`src/rtl/i2c_apb_read_mux.sv`:
```
// APB read-side decoder for the I2C block: registered read data, RX FIFO pop strobe,
// and the clear-on-read sticky event bits that drive the interrupt.
module i2c_apb_read_mux #(
  parameter logic [11:0] A_RXDATA   = 12'h000,
  parameter logic [11:0] A_STATUS   = 12'h004,
  parameter logic [11:0] A_CONTROL  = 12'h008,
  parameter logic [11:0] A_CLKDIVHI = 12'h00C,
  parameter logic [11:0] A_CLKDIVLO = 12'h010
) (
  input  logic        pclk,
  input  logic        presetn,
  input  logic        psel,
  input  logic        penable,
  input  logic        pwrite,
  input  logic [11:0] paddr,
  output logic [31:0] prdata,
  input  logic [7:0]  rxData,
  input  logic        rxEmpty,
  output logic        rxDataRead,
  input  logic [7:0]  control,
  input  logic [15:0] clkdivhi,
  input  logic [15:0] clkdivlo,
  input  logic        busBusy,
  input  logic        txEmpty,
  input  logic        evTxDone,
  input  logic        evNack,
  input  logic        evArbLost,
  input  logic        evRxOvf,
  output logic        irq
);

  typedef enum logic [1:0] {IDLE, SETUP, ACCESS} state_t;

  state_t      state_q, state_d;
  logic [31:0] prdata_q, prdata_d;
  logic        rx_pop_q, rx_pop_d;
  logic        status_rd_q, status_rd_d;
  logic [3:0]  sticky_q, sticky_d;
  logic        irq_q, irq_d;

  logic        setup_rd;
  logic        access_ph;
  logic        clear_sticky;
  logic [31:0] rd_word;
  logic [3:0]  ev_vec;

  assign setup_rd  = psel & ~pwrite & ~penable;
  assign access_ph = psel & penable;
  assign ev_vec    = {evRxOvf, evArbLost, evNack, evTxDone};

  always_comb begin
    rd_word = 32'h0;
    if (paddr == A_RXDATA)        rd_word = rxEmpty ? 32'h0 : {24'b0, rxData};
    else if (paddr == A_STATUS)   rd_word = {26'b0, busBusy, txEmpty, sticky_q};
    else if (paddr == A_CONTROL)  rd_word = {24'b0, control};
    else if (paddr == A_CLKDIVHI) rd_word = {16'b0, clkdivhi};
    else if (paddr == A_CLKDIVLO) rd_word = {16'b0, clkdivlo};
  end

  // A new read setup restarts the transfer from any state; the pop is launched at the
  // setup edge so it lines up with the first access-phase cycle and cannot repeat.
  always_comb begin
    state_d     = state_q;
    prdata_d    = prdata_q;
    rx_pop_d    = 1'b0;
    status_rd_d = status_rd_q;
    if (setup_rd) begin
      state_d     = SETUP;
      prdata_d    = rd_word;
      rx_pop_d    = (paddr == A_RXDATA) & ~rxEmpty;
      status_rd_d = (paddr == A_STATUS);
    end else begin
      case (state_q)
        IDLE:    state_d = IDLE;
        SETUP:   state_d = access_ph ? ACCESS : IDLE;
        ACCESS:  state_d = access_ph ? ACCESS : IDLE;
        default: state_d = IDLE;
      endcase
    end
  end

  // Event sets take priority over the read clear so no pulse is ever lost.
  always_comb begin
    clear_sticky = (state_q == SETUP) & access_ph & status_rd_q;
    sticky_d     = (clear_sticky ? 4'b0 : sticky_q) | ev_vec;
    irq_d        = |(sticky_d & control[7:4]);
  end

  always_ff @(posedge pclk or negedge presetn) begin
    if (!presetn) begin
      state_q     <= IDLE;
      prdata_q    <= 32'h0;
      rx_pop_q    <= 1'b0;
      status_rd_q <= 1'b0;
      sticky_q    <= 4'b0;
      irq_q       <= 1'b0;
    end else begin
      state_q     <= state_d;
      prdata_q    <= prdata_d;
      rx_pop_q    <= rx_pop_d;
      status_rd_q <= status_rd_d;
      sticky_q    <= sticky_d;
      irq_q       <= irq_d;
    end
  end

  assign prdata     = prdata_q;
  assign rxDataRead = rx_pop_q;
  assign irq        = irq_q;

endmodule
```
`config.mk`:
```
export PLATFORM = asap7
export DESIGN_NAME = i2c_apb_read_mux
export DESIGN_NICKNAME = d
export VERILOG_FILES = /design/src/rtl/i2c_apb_read_mux.sv
export SDC_FILE = /design/constraint.sdc
export NUM_CORES = 1
export LEC_CHECK = 0
export BUFFER_PORTS_ARGS = -buffer_cell BUFx2_ASAP7_75t_R
export CORE_ASPECT_RATIO = 0.8
export CORE_MARGIN = 1
export CORE_UTILIZATION = 42
export CORNER = TC
export DETAILED_ROUTE_END_ITERATION = 7
export PLACE_DENSITY = 0.81
export SYNTH_ARGS = -nofsm -noshare
export SYNTH_HDL_FRONTEND = slang
export SYNTH_SLANG_ARGS = --single-unit
```
`constraint.sdc`:
```
# times in ps, capacitances in fF
create_clock -name pclk -period 200 [get_ports pclk]
set_input_delay 10 -clock pclk [delete_from_list [all_inputs] [get_ports pclk]]
set_output_delay 10 -clock pclk [all_outputs]
set_load 1 [all_outputs]
```
Yosys cells after proc, flatten, opt, wreduce, memory -nomap -nowiden
Index checks and enable logic that the tools add are counted.

cells by class
  eq/ne operators = 6
  muxes and demuxes = 11
  bitwise operators = 11
  reductions and logical operators = 3

operator list
  operator                                                           number
  16-bit 2-to-1 mux                                                  4
  32-bit 2-to-1 mux                                                  1
  12-bit by 4-bit == test with 1-bit output (second input constant)  2
  12-bit by 3-bit == test with 1-bit output (second input constant)  1
  12-bit by 5-bit == test with 1-bit output (second input constant)  1
  12-bit logical NOT                                                 1
  8-bit 2-to-1 mux                                                   1
  1-bit AND                                                          6
  2-bit 2-to-1 mux                                                   3
  4-bit AND                                                          1
  4-bit 2-to-1 mux                                                   1
  4-bit OR                                                           1
  4-bit OR reduction                                                 1
  1-bit inverter                                                     3
  2-bit by 1-bit == test with 1-bit output (second input constant)   1
  2-bit == test (second input constant)                              1
  2-bit OR reduction                                                 1
  1-bit 2-to-1 mux                                                   1

storage, ports and cells
  flip-flop bits (word level) = 41
  input port bits = 72
  output and inout port bits = 34
  logic and storage cells = 37

Depth between registers and ports, before layout
Gate-level depths: netlist of run 1.

  depth after elaboration = 7
  mapped depth = 7
  mapped depth without buffers = 6

Worst setup path before layout of run 1
OpenSTA, ideal clock, no wires.

  path type = input -> register
  from = in paddr[9]
  to = reg prdata_q[10], in the netlist prdata[10]
  setup time = 18.8 ps
  data arrival time = 197.1 ps
  required time = 181.2 ps
  setup slack = -15.9 ps
  cell stages on the path = 6
  path buffers = 1
  cell sequence = OR4x1 NOR2x2 AND4x2 BUFx6f AO221x1 OA21x2

between the ends
  longest elaborated chain between the ends = 6
  elaborated cells between the ends (all ways) = 10
  those cells by class = eq/ne: 4; mux: 5; reduce/logical: 1

RTL lines
  what                                       RTL line  RTL
  start: declaration                         15        input logic [11:0] paddr,
  12-bit by 5-bit == test with 1-bit output  57        else if (paddr == A_CLKDIVLO) rd_word = {16'b0, clkdivlo};
  16-bit 2-to-1 mux                          57
  16-bit 2-to-1 mux                          56        else if (paddr == A_CLKDIVHI) rd_word = {16'b0, clkdivhi};
  16-bit 2-to-1 mux                          55        else if (paddr == A_CONTROL) rd_word = {24'b0, control};
  16-bit 2-to-1 mux                          54        else if (paddr == A_STATUS) rd_word = {26'b0, busBusy, txEmpty, sticky_q};
  32-bit 2-to-1 mux *                        53        if (paddr == A_RXDATA) rd_word = rxEmpty ? 32'h0 : {24'b0, rxData};
  end signal: assignment                     99        prdata_q <= prdata_d;
  end: declaration                           35        logic [31:0] prdata_q, prdata_d;

Every way passes the cells marked *; elsewhere a longest branch is shown, timed or not.
A chain may end at the register's enable or synchronous reset.

Worst setup path in the final report of run 1
  from = reg state_q[1]
  to = reg irq_q, in the netlist irq

between the ends
  longest elaborated chain between the ends = 7

RTL lines
  what                                      RTL line  RTL
  start: declaration                        34        state_t state_q, state_d;
  start signal: assignment                  98        state_q <= state_d;
  2-bit by 1-bit == test with 1-bit output  84        clear_sticky = (state_q == SETUP) & access_ph & status_rd_q;
  1-bit AND (2 in series)                   84
  4-bit 2-to-1 mux                          85        sticky_d = (clear_sticky ? 4'b0 : sticky_q) | ev_vec;
  4-bit OR                                  85
  net sticky_d[0]                           38        logic [3:0] sticky_q, sticky_d;
  4-bit AND                                 86        irq_d = |(sticky_d & control[7:4]);
  4-bit OR reduction                        86
  net irq_d                                 39        logic irq_q, irq_d;
  end signal: assignment                    103       irq_q <= irq_d;
  end: declaration                          39

The timed path passes the listed nets, and every way through them passes these cells.

==> metrics, run 1 <==
status finished with violations; failing checks negative setup slack; Yosys Warn Count 1; fmax 4.83 GHz; Place WS -42.7 ps; number of global-route vias before repair 2,436; fin. max-slew vios 0; Mapped Avg Cell Area 0.133 um^2; most frequent cells in the layout BUFx2, INVx1, DFFASRHQNx1, TIEHIx1, BUFx3; Starting Density 44.3%; post-synthesis cell area 24.2 um^2; Hold Path Class in2reg; DR vias 2,555; peak supply drop 2.93 mV; CP arrival 260 ps; Die W 10.5 um; cell count after synthesis 182; routability cong. 0.510; commonest non-fill, non-tap cell in the layout BUFx2; critical path endpoint category flip-flop; TritonCTS clock tree built; largest net degree at the start of global routing 26; Total GRT Usage 9.64%; WS Path Type reg2reg; Relative slew margins 64.2%; fin crit period 207 ps; final number of setup-violating endpoints 1; first-pass GRT wire length 1120 um; Filler cells 304; Vias/cell 6.08; DIE HEIGHT 8.79 um; top cell type's share of synthesized area 39.2%; CP max FO 3; Yosys top cell by area DFFASRHQNx1; Sw Ratio 32.8%; total congestion overflow 0; Total Power 341 uW; Detailed Route WL 723 um; Internal Pwr Total 229 uW; Layout area overhead 59.7%; # IOs 106; fin area 38.6 um^2; total die area 92.1 um^2; PortBufs 89; CTS H-Tree Depth 1; Placed Area 33.9 um^2; crit path launch type flip-flop; Fin. Hold Viols 0; max cap viols 0; FFs w/ async S/R, synth 100%; Top FF cell, synth DFFASRHQNx1; register area share after synthesis 39.2%; Worst Tran Pin Value 115 ps; TritonCTS Sinks 25; n_diodes 0; 1st-pass router iterations 4; Psw 112 uW; total area of sequential cells 9.48 um^2; PwrDens 8820 mW/mm^2; core area 54.6 um^2; Setup Skew 4.70 ps; HPWL Detailed 542 um; clock power share 19.9%; clock buffer depth 2; Comb pwr share 39.4%; data required time at the worst endpoint 253 ps; cts bufs inserted 3; drt drc 0; unrepaired setup endpoints after global routing true; Core Util, Final 70.8%; Final ANT Viol Nets 0; Row Count 24; main area contributors after synthesis DFFASRHQNx1, AO221x1, BUFx2; Final nets 445; Worst Slack Setup Final -7.02 ps; Initial DRC Count 68; share of cells above drive strength 1 58.6%; clock-pin slew on the worst setup and hold paths 47 ps; routed len/inst 1.72 um; area of the multi-input gates 11.7 um^2; clock latency on the worst-skew pair 52 ps; Final Cycle Share 104%; sequential share of power 40.6%; #FFs+latches synth 25; Yosys cell types 30; Lkg Pwr 29.7 nW; clk root buf BUFx2
## synthesized netlist by cell type (2+ instances only)
cell type	number
OR4x1	10
INVx1	27
NOR2x1	5
BUFx2	20
OA211x2	8
OR3x1	2
AO22x1	3
AO221x1	15
DFFASRHQNx1	25
AO22x2	6
AO21x2	2
AND2x2	7
AO32x1	8
OR3x2	2
OA21x2	11
AO21x1	11
NAND2x1	7
## logic make-up (layout without fill, tap and decap cells)
family | Yosys count | after routing | share of synthesized area, %
xor gates and xnor gates | 1 | 1 | 0.663
buffers and inverters | 50 | 201 | 12.1
AOI/OAI and AO/OA | 64 | 64 | 31.5
DFF | 25 | 25 | 39.2
and+or+nand+nor | 40 | 40 | 16.2
other | 2 | 41 | 0.362
## power by group through the flow
stage	Clock (mW)	Combinational [mW]	Sequential (mW)
floorplan	0	0.0635	0.141
global placement	0	0.109	0.142
detailed placement	0	0.110	0.142
CTS	0.0692	0.131	0.138
global route	0.0736	0.141	0.139
finish	0.0679	0.134	0.138
## state kept, by name (all words and copies together), names as in the netlist
name,cells
prdata,16
sticky_q,4
state_q,2
irq,1
rxDataRead,1
status_rd_q,1
## layer usage
layer  global-route usage, %  wire length, um  part of all wire, %  vias to the layer above
M5                      3.89               47                  6.5                        0
M6                         0                0                    0                        0
M7                         0                0                    0                        -
M3                      17.8              329                   46                      223
M4                      4.58              106                   15                       49
M2                      21.1              240                   33                     1292
M1                         -                -                    -                      991
## repair_timing
item / 4_1_cts / 5_1_grt
setup buffers: 1 / 0
hold buffers: 54 / 5
endpoints found under the setup margin: 1 / 1
gates resized for setup: 0 / 1
endpoints found under the hold margin: 48 / 5
## area by class of cell
class                   instances  area share (%)
well taps                      48            3.62
tie cells                      41            4.64
flip-flops and latches         25            24.5
repair buffers                169            32.8
inverters                      28            3.21
clock inverters                 1           0.227
clock buffers                   3           0.566
multi-input cells             105            30.4
## worst max-delay path, cell delays in order (launching register included)
cell         delay, ps
DFFASRHQNx1         69
INVx1               11
OR4x1               41
AO21x1              28
AO22x2              28
AO221x1             30
## path summary, 6_finish.rpt
check / slack, ps / depth (start not counted) / from / endpoint
max in group asynchronous: 156 / 4 / presetn / sticky_q[1]$_DFF_PN0_
hold reg to reg: 69 / 2 / prdata[14]$_DFFE_PN0P_ / prdata[14]$_DFFE_PN0P_
setup / recovery: -7 / 5 / state_q[1]$_DFF_PN0_ / irq$_DFF_PN0_
min in group asynchronous: 12 / 4 / presetn / prdata[9]$_DFFE_PN0P_
hold / removal: 2 / 4 / evRxOvf / sticky_q[3]$_DFF_PN0_
setup reg to reg: -7 / 5 / state_q[1]$_DFF_PN0_ / irq$_DFF_PN0_
## metrics by stage
stage	hold WS [ps]	cells	TNS (ps)
3_5_place_dp	32.1	356	-607
4_1_cts	0.636	415	-9.66
2_1_floorplan	-11.2	221	-164
5_1_grt	0.457	420	-14.2
3_3_place_gp	31.5	356	-555
6_report	2.15	420	-7.02
(Power assumes the default switching activity.)
==> run 2: changes to the inputs <==
- BUFFER_PORTS_ARGS: -buffer_cell BUFx2_ASAP7_75t_R -> -buffer_cell BUFx4_ASAP7_75t_R
==> run 2 against run 1 <==
The run still ends with negative setup slack unresolved. Cell area grew 5.5%. Count of clock-buffer cells in the layout unchanged. Core utilization grew 3.9 points. Register-to-register slack lost 4 ps. Sequential cell count unchanged. Global-route usage is 0.17 points higher. Total power up 4.4%. Non-clock buffer count fell by 8. Worst setup slack worse by 3.7 ps. Largest power group is now combinational cells.
==> metrics, run 2 (same netlist as run 1, synthesis figures left out) <==
status finished with violations; Worst Tran Pin Value 114 ps (-0.341 ps); PwrDens 8720 mW/mm^2 (-1.1%); number of global-route vias before repair 2,539 (+4.2%); failing checks negative setup slack; Comb pwr share 42.4% (+3.0 points); CTS H-Tree Depth 1 (unchanged); Vias/cell 6.19 (+1.8%); Largest register FFs 16 (unchanged); worst r2r src state_q[1]$_DFF_PN0_; Layout area overhead 68.4%; max cap viols 0 (unchanged); Die W 10.5 um (unchanged); slowest stage delay, CP 69 ps (about the same); routed len/inst 1.76 um (+2.5%); clock power share 18.7% (-1.2 points); DR vias 2,552 (-0.12%); Final nets 437 (-1.8%); Sw Ratio 30.6% (-2.2 points); 1st-pass router iterations 3 (-1); clk root buf BUFx2; n_diodes 0 (unchanged); Total GRT Usage 9.80% (+0.17 points); fin. max-slew vios 0 (unchanged); Core Util, Final 74.6% (+3.9 points); final setup TNS -10.8 ps (-3.75 ps); DIE HEIGHT 8.79 um (unchanged); area of the multi-input gates 11.7 um^2 (unchanged); TritonCTS clock tree built; GRT busiest layer M2; crit path launch type flip-flop; Worst R2R Path Depth 5 (unchanged); sequential share of power 38.9% (-1.7 points); GR Layer Usage M4 4.44% (-0.13 points); total area of sequential cells 9.48 um^2 (unchanged); WHS 0.972 ps (-1.18 ps); CP arrival 262 ps (+2 ps); Relative slew margins 64.3% (+0.11 points); worst r2r dst irq$_DFF_PN0_; Worst Slack Setup Final -10.8 ps (-3.75 ps); peak supply drop 3.10 mV (+5.9%); clock latency on the worst-skew pair 52 ps (about the same); routability cong. 0.497 (-2.5%); critical path endpoint category flip-flop; Starting Density 44.3% (unchanged); total congestion overflow 0 (unchanged); Row Count 24 (unchanged); Hold Path Class in2reg; min-delay src control[5]; routing usage on M2 21.2% (+0.083 points); most frequent cells in the layout BUFx4, BUFx2, INVx1; Placed Area 36.6 um^2 (+7.8%); Internal Pwr Total 247 uW (+7.8%); CP max FO 3 (unchanged); largest net degree at the start of global routing 26 (unchanged); final number of setup-violating endpoints 1 (unchanged); Worst path slowest cell DFFASRHQNx1; HPWL Detailed 575 um (+6.0%); first-pass GRT wire length 1160 um (+3.1%); TritonCTS Sinks 25 (unchanged); fmax 4.74 GHz (-1.8%); M3 GRT Util 18.8% (+1.0 points); Detailed Route WL 727 um (+0.55%); unrepaired setup endpoints after global routing true; Psw 109 uW (-2.6%); drt drc 0 (unchanged); total die area 92.1 um^2 (unchanged); Setup Skew 4.68 ps (-0.0125 ps); PortBufs 89 (unchanged); clock buffer depth 2 (unchanged); Final Cycle Share 105% (+1.9 points); Critical Path Source state_q[1]$_DFF_PN0_; core area 54.6 um^2 (unchanged); # IOs 106 (unchanged); commonest non-fill, non-tap cell in the layout BUFx4; WS Path Type reg2reg; Filler cells 301 (-0.99%); CP cell instances INVx1, OR4x1, AO21x1, AO22x2, AO221x1; cts bufs inserted 3 (unchanged); Fin. Hold Viols 0 (unchanged); Critical Path Sink irq$_DFF_PN0_; fin crit period 211 ps (+3.75 ps); Lkg Pwr 34.2 nW (+15%); share of cells above drive strength 1 57.7% (-0.91 points); worst reg-to-reg setup slack -11 ps (-4 ps); clock-pin slew on the worst setup and hold paths 46 ps (-2 ps); data required time at the worst endpoint 251 ps (-2 ps); Initial DRC Count 58 (-15%); Final ANT Viol Nets 0 (unchanged); fin area 40.7 um^2 (+5.5%); Place WS -50.0 ps (-7.24 ps)
run 2: metal layers:
| layer | part of all wire, % | routed length [um] |
|---|---|---|
| M6 | 0 | 0 |
| M7 | 0 | 0 |
| M3 | 46 | 331 |
| M2 | 35 | 252 |
| M4 | 14 | 100 |
| M5 | 5.9 | 43 |
run 2: stage by stage:
stage	cells	power [mW]
2_1_floorplan	221	0.205
5_1_grt	412	0.367
4_1_cts	406	0.354
3_3_place_gp	356	0.274
3_5_place_dp	356	0.275
6_report	412	0.355
run 2: worst min path at each step:
| stage | to | slack [ps] | depth (start not counted) |
|---|---|---|---|
| 2_1_floorplan | irq$_DFF_PN0_ | -11 | 0 |
| 3_3_place_gp | prdata[12]$_DFFE_PN0P_ | 24 | 1 |
| 3_5_place_dp | prdata[8]$_DFFE_PN0P_ | 24 | 1 |
| 4_1_cts | irq$_DFF_PN0_ | 0.9 | 3 |
| 5_1_grt | irq$_DFF_PN0_ | 0.4 | 3 |
| 6_report | irq$_DFF_PN0_ | 1 | 3 |
run 2: area by class of cell:
class,instances,area share (%)
clock inverter,1,0.215
multi-input combinational,105,28.8
inverter,28,3.04
tie,41,4.40
sequential,25,23.3
timing repair buffer,161,36.3
clock buffer,3,0.537
tap,48,3.44
run 2: power groups by stage:
stage | clock [mW] | combinational, mW | sequential, mW
6_report | 0.0664 | 0.151 | 0.138
5_1_grt | 0.0705 | 0.157 | 0.139
4_1_cts | 0.0673 | 0.149 | 0.138
3_5_place_dp | 0 | 0.133 | 0.142
3_3_place_gp | 0 | 0.131 | 0.142
2_1_floorplan | 0 | 0.0635 | 0.141
run 2: timing repair:
item,in CTS,in global routing
gates resized for setup,0,1
setup buffers,1,3
hold buffers,45,3
hold endpoints to repair,47,2
setup endpoints to repair,1,2
pin swaps,0,1
run 2: worst max-delay path: cells and delay by family (launching register included):
family | cells | cell delay [ps]
AND/OR/NAND/NOR | 1 | 42
flip-flops | 1 | 69
buffers and inverters | 1 | 11
AO/OA/AOI/OAI | 3 | 86
==> run 3: changes to the inputs <==
- BUFFER_PORTS_ARGS: -buffer_cell BUFx4_ASAP7_75t_R -> -buffer_cell BUFx3_ASAP7_75t_R
- CELL_PAD_IN_SITES_DETAIL_PLACEMENT: not set -> 2
- CELL_PAD_IN_SITES_GLOBAL_PLACEMENT: not set -> 2
- CORE_UTILIZATION: 42 -> 24
- PLACE_DENSITY: 0.81 -> 0.79
==> run 3 against run 2 <==
The run still ends with negative setup slack unresolved. First-iteration DRC count rose by 29%. Combinational power barely moved. Critical path depth did not move. Cell count up 4.9%. Wire length increased by 24%. Worst setup slack better by 9.0 ps. Critical path type unchanged.
==> metrics, run 3 (same netlist as run 1, synthesis figures left out) <==
status finished with violations; failing checks negative setup slack; WS Path Type reg2reg; Setup Skew 2.65 ps (-2.03 ps); area of the multi-input gates 11.7 um^2 (-0.12%); clk root buf BUFx4; fmax 4.96 GHz (+4.4%); Hold Path Class in2reg; worst reg-to-reg setup slack -2 ps (+9 ps); cts bufs inserted 3 (unchanged); fin crit period 202 ps (-8.95 ps); Vias/cell 5.98 (-3.4%); HPWL Detailed 668 um (+16%); Fin. Hold Viols 0 (unchanged); max cap viols 0 (unchanged); Worst Slack Setup Final -1.81 ps (+8.95 ps); final setup TNS -1.81 ps (+8.95 ps); Crit path max-delay family compound AO/OA/AOI/OAI gates; Lkg Pwr 32.6 nW (-4.8%); Initial DRC Count 75 (+29%); Relative slew margins 61.8% (-2.4 points); peak supply drop 4.08 mV (+31%); WP depth 5 (unchanged); share of cells above drive strength 1 57.9% (+0.19 points); CP arrival 256 ps (-6 ps); # IOs 106 (unchanged); clock buffer depth 2 (unchanged); TritonCTS Sinks 25 (unchanged); fin. max-slew vios 0 (unchanged); commonest non-fill, non-tap cell in the layout BUFx3; clock latency on the worst-skew pair 55 ps (+4 ps); total congestion overflow 0 (unchanged); total die area 145 um^2 (+58%); Filler cells 670 (+120%); 1st-pass router iterations 3 (unchanged); Starting Density 25.0% (-19 points); Largest register FFs 16 (unchanged); Detailed Route WL 901 um (+24%); routability cong. 0.536 (+7.8%); total area of sequential cells 9.48 um^2 (unchanged); unrepaired setup endpoints after global routing true; PortBufs 89 (unchanged); final number of setup-violating endpoints 1 (unchanged); Worst Tran Pin Value 122 ps (+7.78 ps); Total GRT Usage 7.56% (-2.2 points); CP cell instances INVx1, OR4x1, AO21x1, AO22x1, AO221x1; number of global-route vias before repair 2,718 (+7.1%); clock-pin slew on the worst setup and hold paths 30 ps (-15 ps); TritonCTS clock tree built; first-pass GRT wire length 1390 um (+20%); crit path launch type flip-flop; PwrDens 9170 mW/mm^2 (+5.1%); data required time at the worst endpoint 255 ps (+3 ps); largest net degree at the start of global routing 26 (unchanged); Final Cycle Share 101% (-4.5 points); worst hold stages 4 (+1); Final ANT Viol Nets 0 (unchanged); routed len/inst 2.09 um (+18%); Final nets 441 (+0.92%); core area 96.6 um^2 (+77%); CP Buf/Inv Count 1 (unchanged); critical path endpoint category flip-flop; Worst R2R Path Depth 5 (unchanged); Layout area overhead 66.1%; DR vias 2,584 (+1.3%); Worst path slowest cell DFFASRHQNx1; Row Count 32 (+33%); Die W 13.2 um (+26%); n_diodes 0 (unchanged); Total Power 369 uW (+3.7%); CP max FO 3 (unchanged); slowest stage delay, CP 65 ps (-4 ps); drt drc 0 (unchanged); # resized after CTS 0 (unchanged); most frequent cells in the layout BUFx3, BUFx2, INVx1; DIE HEIGHT 11.0 um (+25%); CTS H-Tree Depth 1 (unchanged)
-- run 3: tightest hold or removal path: stages --
cell,delay (ps)
BUFx3,12
OR4x1,18
BUFx3,18
NOR3x1,16
-- run 3: power by group --
group	switching, mW	internal, mW	leakage (nW)
logic	0.0571	0.0923	27.8
clock network	0.0504	0.0299	0.460
registers	0.00720	0.132	4.38
-- run 3: final timing paths --
check,from,endpoint
worst max-delay path,state_q[1]$_DFF_PN0_,irq$_DFF_PN0_
worst min-delay path,rxEmpty,rxDataRead$_DFF_PN0_
worst max register to register,state_q[1]$_DFF_PN0_,irq$_DFF_PN0_
worst min register to register,sticky_q[0]$_DFF_PN0_,sticky_q[0]$_DFF_PN0_
max in group asynchronous,presetn,state_q[0]$_DFF_PN0_
min in group asynchronous,presetn,prdata[8]$_DFFE_PN0P_
-- run 3: cell type report --
class,instances,share of cell area (%)
timing repair buffer,165,34.1
clock inverter,1,0.218
tap,64,4.64
inverter,28,3.08
sequential,25,23.6
tie,41,4.46
clock buffer,3,0.762
multi-input combinational,105,29.1
-- run 3: routing by layer --
layer / vias up / track usage (%) / wire length (um)
M3: 175 / 15.9 / 431
M6: 0 / 0 / 0
M5: 0 / 3.42 / 71
M1: 983 / - / -
M2: 1361 / 15.0 / 327
M4: 65 / 2.63 / 70
M7: - / 0 / 0
-- run 3: repair_timing --
| item | 4_1_cts | 5_1_grt |
|---|---|---|
| setup endpoints to repair | 1 | 1 |
| hold buffers | 54 | 0 |
| setup buffers | 0 | 1 |
| hold endpoints to repair | 48 | 0 |
-- run 3: stage by stage --
stage / util, % / instances / hold WS, ps / instance area, um^2 / worst slack (ps)
floorplan: - / 221 / -11.2 / 25.9 / -15.2
global placement: 37.0 / 373 / 19.9 / 35.8 / -41.6
detailed placement: 37.0 / 373 / 22.0 / 35.8 / -42.7
CTS: 41.5 / 431 / 0.879 / 40.1 / -2.44
global route: 41.6 / 432 / 2.76 / 40.2 / -6.88
finish: 41.6 / 432 / 0.820 / 40.2 / -1.81
